--- config.mk ---
export PLATFORM = asap7
export DESIGN_NAME = adc_serial_src
export DESIGN_NICKNAME = d
export VERILOG_FILES = /design/src/rtl/audio_ser_pkg.sv /design/src/rtl/aud_bclk_gen.sv /design/src/rtl/adc_serial_src.sv
export SDC_FILE = /design/constraint.sdc
export NUM_CORES = 1
export LEC_CHECK = 0
export BUFFER_PORTS_ARGS = -buffer_cell BUFx3_ASAP7_75t_R
export CAP_MARGIN = 10
export CELL_PAD_IN_SITES_DETAIL_PLACEMENT = 1
export CELL_PAD_IN_SITES_GLOBAL_PLACEMENT = 2
export CORE_MARGIN = 1
export CORE_UTILIZATION = 30
export CORNER = BC
export CTS_CLUSTER_DIAMETER = 15
export DETAILED_ROUTE_END_ITERATION = 8
export PLACE_DENSITY = 0.6
export SLEW_MARGIN = 5
export SYNTH_ARGS = -nofsm -noshare
export SYNTH_HDL_FRONTEND = slang
export SYNTH_SLANG_ARGS = --single-unit
export TNS_END_PERCENT = 100
--- constraint.sdc ---
# times in ps, capacitances in fF
create_clock -name mclk -period 408 [get_ports mclk]
set_input_delay 81.6 -clock mclk [delete_from_list [all_inputs] [get_ports mclk]]
set_output_delay 81.6 -clock mclk [all_outputs]
set_load 3 [all_outputs]
--- src/rtl/audio_ser_pkg.sv ---
// Shared constants and helpers for the serial-audio source models.
// Format codes and width-parametrised full-scale values.
package audio_ser_pkg;

  localparam logic [1:0] FMT_LJ  = 2'b00;
  localparam logic [1:0] FMT_I2S = 2'b01;
  localparam logic [1:0] FMT_TDM = 2'b10;

  // Largest positive two's-complement value for a w-bit sample.
  function automatic logic [63:0] full_scale_pos(input int unsigned w);
    return (64'd1 << (w - 1)) - 64'd1;
  endfunction

  // Most negative two's-complement value, as its w-bit pattern.
  function automatic logic [63:0] full_scale_neg(input int unsigned w);
    return 64'd1 << (w - 1);
  endfunction

endpackage

--- src/rtl/aud_bclk_gen.sv ---
// Bit-clock generator: divides mclk into sclk and walks the slot/bit position.
// Emits tick (sclk falling), frame_start and pre_frame strobes plus the next position.
module aud_bclk_gen #(
  parameter int unsigned MCLK_DIV = 4,
  parameter int unsigned SLOT_W   = 32,
  parameter int unsigned NUM_CH   = 2
) (
  input  logic                      mclk,
  input  logic                      rst_,
  output logic                      sclk,
  output logic                      tick,
  output logic                      frame_start,
  output logic                      pre_frame,
  output logic [$clog2(SLOT_W)-1:0] bit_nxt,
  output logic [$clog2(NUM_CH)-1:0] slot_nxt
);
  localparam int unsigned DIV_W   = $clog2(MCLK_DIV);
  localparam int unsigned BIT_W   = $clog2(SLOT_W);
  localparam int unsigned SLOT_CW = $clog2(NUM_CH);

  logic [DIV_W-1:0]   div_cnt_q, div_cnt_d;
  logic [BIT_W-1:0]   bit_cnt_q, bit_cnt_d;
  logic [SLOT_CW-1:0] slot_cnt_q, slot_cnt_d;
  logic               sclk_q, sclk_d;
  logic               last_bit, last_slot;

  always_comb begin
    tick       = (div_cnt_q == DIV_W'(MCLK_DIV - 1));
    div_cnt_d  = tick ? '0 : div_cnt_q + 1'b1;
    last_bit   = (bit_cnt_q == BIT_W'(SLOT_W - 1));
    last_slot  = (slot_cnt_q == SLOT_CW'(NUM_CH - 1));
    bit_cnt_d  = bit_cnt_q;
    slot_cnt_d = slot_cnt_q;
    if (tick) begin
      bit_cnt_d = last_bit ? '0 : bit_cnt_q + 1'b1;
      if (last_bit) slot_cnt_d = last_slot ? '0 : slot_cnt_q + 1'b1;
    end
    sclk_d      = (div_cnt_d >= DIV_W'(MCLK_DIV / 2));
    frame_start = tick && last_bit && last_slot;
    // One mclk ahead of the frame-start tick, used to raise smp_ready in time.
    pre_frame   = (div_cnt_q == DIV_W'(MCLK_DIV - 2)) && last_bit && last_slot;
    bit_nxt     = bit_cnt_d;
    slot_nxt    = slot_cnt_d;
  end

  // Parked on the last bit of the last slot so the first tick opens frame bit 0.
  always_ff @(posedge mclk or negedge rst_) begin
    if (!rst_) begin
      div_cnt_q  <= '0;
      bit_cnt_q  <= BIT_W'(SLOT_W - 1);
      slot_cnt_q <= SLOT_CW'(NUM_CH - 1);
      sclk_q     <= 1'b0;
    end else begin
      div_cnt_q  <= div_cnt_d;
      bit_cnt_q  <= bit_cnt_d;
      slot_cnt_q <= slot_cnt_d;
      sclk_q     <= sclk_d;
    end
  end

  assign sclk = sclk_q;

endmodule

--- src/rtl/adc_serial_src.sv ---
// Master-mode serial-audio ADC source (LJ / I2S / TDM) with ramp or external samples.
// Loads one frame buffer per frame and shifts it MSB-first on sdata.
module adc_serial_src
  import audio_ser_pkg::*;
#(
  parameter int unsigned DATA_W   = 24,
  parameter int unsigned SLOT_W   = 32,
  parameter int unsigned NUM_CH   = 2,
  parameter int unsigned MCLK_DIV = 4
) (
  input  logic                     mclk,
  input  logic                     rst_,
  input  logic [1:0]               fmt,
  input  logic                     src_sel,
  input  logic [NUM_CH*DATA_W-1:0] smp_data,
  input  logic                     smp_valid,
  output logic                     smp_ready,
  output logic                     sclk,
  output logic                     lrck,
  output logic                     sdata,
  output logic                     ovfl_,
  output logic                     underrun
);
  localparam int unsigned BIT_W   = $clog2(SLOT_W);
  localparam int unsigned SLOT_CW = $clog2(NUM_CH);
  localparam logic [DATA_W-1:0] FS_POS = DATA_W'(full_scale_pos(DATA_W));
  localparam logic [DATA_W-1:0] FS_NEG = DATA_W'(full_scale_neg(DATA_W));

  logic               tick, frame_start, pre_frame;
  logic [BIT_W-1:0]   bit_nxt;
  logic [SLOT_CW-1:0] slot_nxt;

  logic [NUM_CH*DATA_W-1:0] ramp_q, ramp_d, buf_q, buf_d;
  logic [1:0]               fmt_q, fmt_d;
  logic                     sdata_q, sdata_d, lrck_q, lrck_d, ovfl_q, ovfl_d;
  logic                     ready_q, ready_d, under_q, under_d;
  logic [DATA_W-1:0]        cur_smp, cur_sh;
  logic [BIT_W-1:0]         sh_amt;
  logic                     is_i2s;

  aud_bclk_gen #(
    .MCLK_DIV(MCLK_DIV),
    .SLOT_W  (SLOT_W),
    .NUM_CH  (NUM_CH)
  ) u_bclk (
    .mclk       (mclk),
    .rst_       (rst_),
    .sclk       (sclk),
    .tick       (tick),
    .frame_start(frame_start),
    .pre_frame  (pre_frame),
    .bit_nxt    (bit_nxt),
    .slot_nxt   (slot_nxt)
  );

  always_comb begin
    ramp_d  = ramp_q;
    buf_d   = buf_q;
    fmt_d   = fmt_q;
    ovfl_d  = ovfl_q;
    sdata_d = sdata_q;
    lrck_d  = lrck_q;
    under_d = 1'b0;
    ready_d = pre_frame && src_sel;

    if (frame_start) begin
      fmt_d = fmt;
      if (!src_sel)                   buf_d = ramp_q;
      else if (ready_q && smp_valid)  buf_d = smp_data;
      else                            under_d = 1'b1;
      for (int k = 0; k < NUM_CH; k++) begin
        if (k % 2 == 0) ramp_d[k*DATA_W +: DATA_W] = ramp_q[k*DATA_W +: DATA_W] + DATA_W'(1);
        else            ramp_d[k*DATA_W +: DATA_W] = ramp_q[k*DATA_W +: DATA_W] - DATA_W'(1);
      end
      ovfl_d = 1'b1;
      for (int k = 0; k < NUM_CH; k++) begin
        if (buf_d[k*DATA_W +: DATA_W] == FS_POS || buf_d[k*DATA_W +: DATA_W] == FS_NEG) begin
          ovfl_d = 1'b0;
        end
      end
    end

    // Next bit is taken from the post-load buffer so frame bit 0 sees the new sample.
    cur_smp = '0;
    for (int k = 0; k < NUM_CH; k++) begin
      if (slot_nxt == SLOT_CW'(k)) cur_smp = buf_d[k*DATA_W +: DATA_W];
    end
    is_i2s = (fmt_d == FMT_I2S);
    sh_amt = is_i2s ? bit_nxt - 1'b1 : bit_nxt;
    cur_sh = cur_smp << sh_amt;

    if (tick) begin
      sdata_d = (is_i2s && bit_nxt == '0) ? 1'b0 : cur_sh[DATA_W-1];
      case (fmt_d)
        FMT_I2S: lrck_d = (slot_nxt != '0);
        FMT_TDM: lrck_d = (slot_nxt == '0) && (bit_nxt == '0);
        default: lrck_d = (slot_nxt == '0);
      endcase
    end
  end

  always_ff @(posedge mclk or negedge rst_) begin
    if (!rst_) begin
      ramp_q  <= '0;
      buf_q   <= '0;
      fmt_q   <= FMT_LJ;
      sdata_q <= 1'b0;
      lrck_q  <= 1'b0;
      ovfl_q  <= 1'b1;
      ready_q <= 1'b0;
      under_q <= 1'b0;
    end else begin
      ramp_q  <= ramp_d;
      buf_q   <= buf_d;
      fmt_q   <= fmt_d;
      sdata_q <= sdata_d;
      lrck_q  <= lrck_d;
      ovfl_q  <= ovfl_d;
      ready_q <= ready_d;
      under_q <= under_d;
    end
  end

  assign smp_ready = ready_q;
  assign sdata     = sdata_q;
  assign lrck      = lrck_q;
  assign ovfl_     = ovfl_q;
  assign underrun  = under_q;

endmodule

==> out/qor.yml <==
timing:
  setup_viol: 0
  drv_slew: 0
  hold_viol_final: 0
  worst-slew-pin-transition_ps: 293
  max_freq_mhz: 2670
  slew_headroom_pct: 8.47
  timing.hold.ws_ps: 33.7
  fin_skew_ps: 4.68
  rsz0062_at_grt: "false"
  min_period_over_period_pct: 91.7
  setup_tns_ps: 0
  fin_crit_ps: 374
power:
  p_int_mw: 0.398
  comb_power_share_pct: 13.2
  power_density_nw_per_um2: 4870
  pwr-share-seq_pct: 43.8
  p_clk_share_pct: 42.9
  irDropWorstVdd_v: 0.00196
  power.total_mw: 0.590
  switching_share_pct: 32.5
  p_leak_nw: 67.8
  p_switching_mw: 0.192
floorplanning:
  placementRows: 69
  core-area_um2: 351
  die-height_um: 20.9
  design.die.area_um2: 438
  die_w_um: 20.9
  start_util_pct: 30.6
  ios: 60
grt:
  grt_start_max_net_pins: 67
  overflow: 0
  grt_pass1_vias: 7450
  grt_usage_pct: 8.24
  grt_pass1_wl_um: 4440
cts:
  cts_max_path_buffers: 2
  htree_num_levels: 3
  hold_buffers: 0
  clk_pin_slew_ps: 24
  cts.repair.resized: 0
  cts_setup_buffers: 0
  cts_root_buffer: "BUFx4"
  cts_sinks: 111
  clk_latency_ps: 53
  cts_buffers: 9
  cts_tree: "built"
yosys:
  synthTopCellsByCount: "111 x DFFASRHQNx1, 69 x INVx1, 67 x AND2x2, 57 x AO21x1, 49 x BUFx2"
  yosysSeqAreaShare_pct: 39.2
  ys_ff_latch: 111
  synth_top_area_share_pct: 39.2
  syn_area_um2: 107
  ys_types: 34
  synth.most_common_cell: "DFFASRHQNx1"
  synth_ff_type: "DFFASRHQNx1"
  async_flop_share_pct: 100
  syn_area_per_cell_um2: 0.142
  ys_warn_count: 1
  yosysTopAreaCell: "DFFASRHQNx1"
  yosys-top-cells-area: "DFFASRHQNx1 39%, AND2x2 5.5%, OA211x2 4.9%, XNOR2x2 4.8%, AO21x1 4.6%"
  syn_inst: 759
routing:
  dr.first_iter.drc_count: 195
  vias_per_cell: 7.65
  m4WireLength_um: 182
  num_vias: 8012
  drt-m2-wl_um: 1290
  wl_m3_um: 1420
  drt-wirelength-per-cell_um: 2.83
  drtPass1Iterations: 4
  wirelength_um: 2960
  ant_nets: 0
  drcViolationCount: 0
critical_path:
  path_max_fanout: 7
  critical_path_class: "register to register"
  required_ps: 448
  reg2regPathDepth: 9
  worstSetupStartpointType: "register"
  r2r-start: "u_bclk.bit_cnt_q[3]"
  crit_arrival_ps: 414
  r2r_end: "ramp_q[23]"
  r2r_slack_ps: 34
  endpoint_kind: "register"
cells_and_area:
  post_route_cells_drive_above_1_share_pct: 35.3
  fin_util_pct: 34.5
  n_fill_cell: 1951
  nets: 958
  n_antenna_cell: 0
  area_growth_pct: 12.9
run_status:
  status: "completed"
worst_hold_path:
  hp-class: "input port to asynchronous set/reset pin"
placed_design:
  portBuffers: 59
  hpwl_um: 2120
  gp_congestion: 0.558
job:
  max-cap-violations: 0
-- cell type report --
class,instances,area [um^2],share of cell area [%]
clock buffer,15,1.82,1.50
clock inverter,1,0.102,0.0842
inverter,69,3.02,2.49
multi-input combinational,527,58.6,48.3
sequential,111,42.1,34.7
tap,138,4.02,3.32
tie,111,4.86,4.00
timing repair buffer,75,6.79,5.60
-- how the worst max path moves through the flow --
stage / startpoint / depth (start not counted) / slack (ps) / end
2_1_floorplan: u_bclk.bit_cnt_q[2] / 9 / 69 / ramp_q[23]
5_1_grt: u_bclk.bit_cnt_q[2] / 9 / 23 / ramp_q[23]
6_report: u_bclk.bit_cnt_q[3] / 9 / 34 / ramp_q[23]
3_3_place_gp: smp_valid / 10 / 37 / sdata
3_5_place_dp: smp_valid / 10 / 31 / sdata
4_1_cts: u_bclk.bit_cnt_q[2] / 9 / 34 / ramp_q[23]
-- metal layers --
metal / track usage, % / vias up / share of wire (%)
M6: 0 / 0 / 0
M2: 20.2 / 4741 / 44
M5: 2.02 / 0 / 2.3
M4: 2.20 / 58 / 6.1
M7: 0 / - / 0
M3: 15.9 / 364 / 48
M1: - / 2849 / -
-- cell families (layout without fill, tap and decap cells) --
group           count (synthesis)  in the layout  share of synthesized area, %
other cells                     1            111                        0.0407
buf+inv                       120            160                          6.30
compound gates                221            221                          24.9
simple gates                  254            254                          21.9
flops                         111            111                          39.2
xor+xnor                       52             52                          7.76
-- worst max-delay path, cell delays in order, from the launching register on --
cell         delay (ps)
DFFASRHQNx1          56
OR5x2                53
OR3x1                39
OR2x2                26
OR3x2                32
OR5x1                40
OR2x2                24
OR3x2                31
OR4x1                29
XOR2x2               25
-- registers in the layout, indices dropped and copies added (netlist names) --
signal / count
lrck: 1
u_bclk.div_cnt_q: 2
ovfl_: 1
underrun: 1
sdata: 1
u_bclk.last_slot: 1
u_bclk.bit_cnt_q: 5
fmt_q: 2
ramp_q: 48
smp_ready: 1
buf_q: 48
-- placed cells by master (no fill, tap or decap), types with 13 or more instances in the layout --
cell	n
AND3x1	24
NAND2x1	38
DFFASRHQNx1	111
OAI21x1	21
XNOR2x2	32
BUFx3	71
OA21x2	32
AO31x2	13
NOR2x1	18
OR3x1	28
AND2x2	67
AND4x1	27
AOI21x1	26
AO21x1	57
OR2x2	13
TIEHIx1	111
OR4x1	20
AOI211x1	14
OA211x2	45
XOR2x2	20
INVx1	69
-- per-stage QoR --
step                      worst slack [ps]  cells  instance area [um^2]
after detailed placement              31.4   1031                   119
after global routing                  23.4   1047                   121
after floorplan                       68.7    869                   112
final                                 34.0   1047                   121
after global placement                36.8   1031                   119
after CTS                             34.1   1047                   121
-- power by group through the flow --
stage	Combinational [mW]	Sequential (mW)	Clock, mW
global placement	0.0775	0.267	0
CTS	0.0779	0.258	0.258
global route	0.0827	0.259	0.268
finish	0.0780	0.259	0.253
detailed placement	0.0777	0.267	0
floorplan	0.0468	0.267	0
No activity file was read; power rests on OpenSTA's default activity.
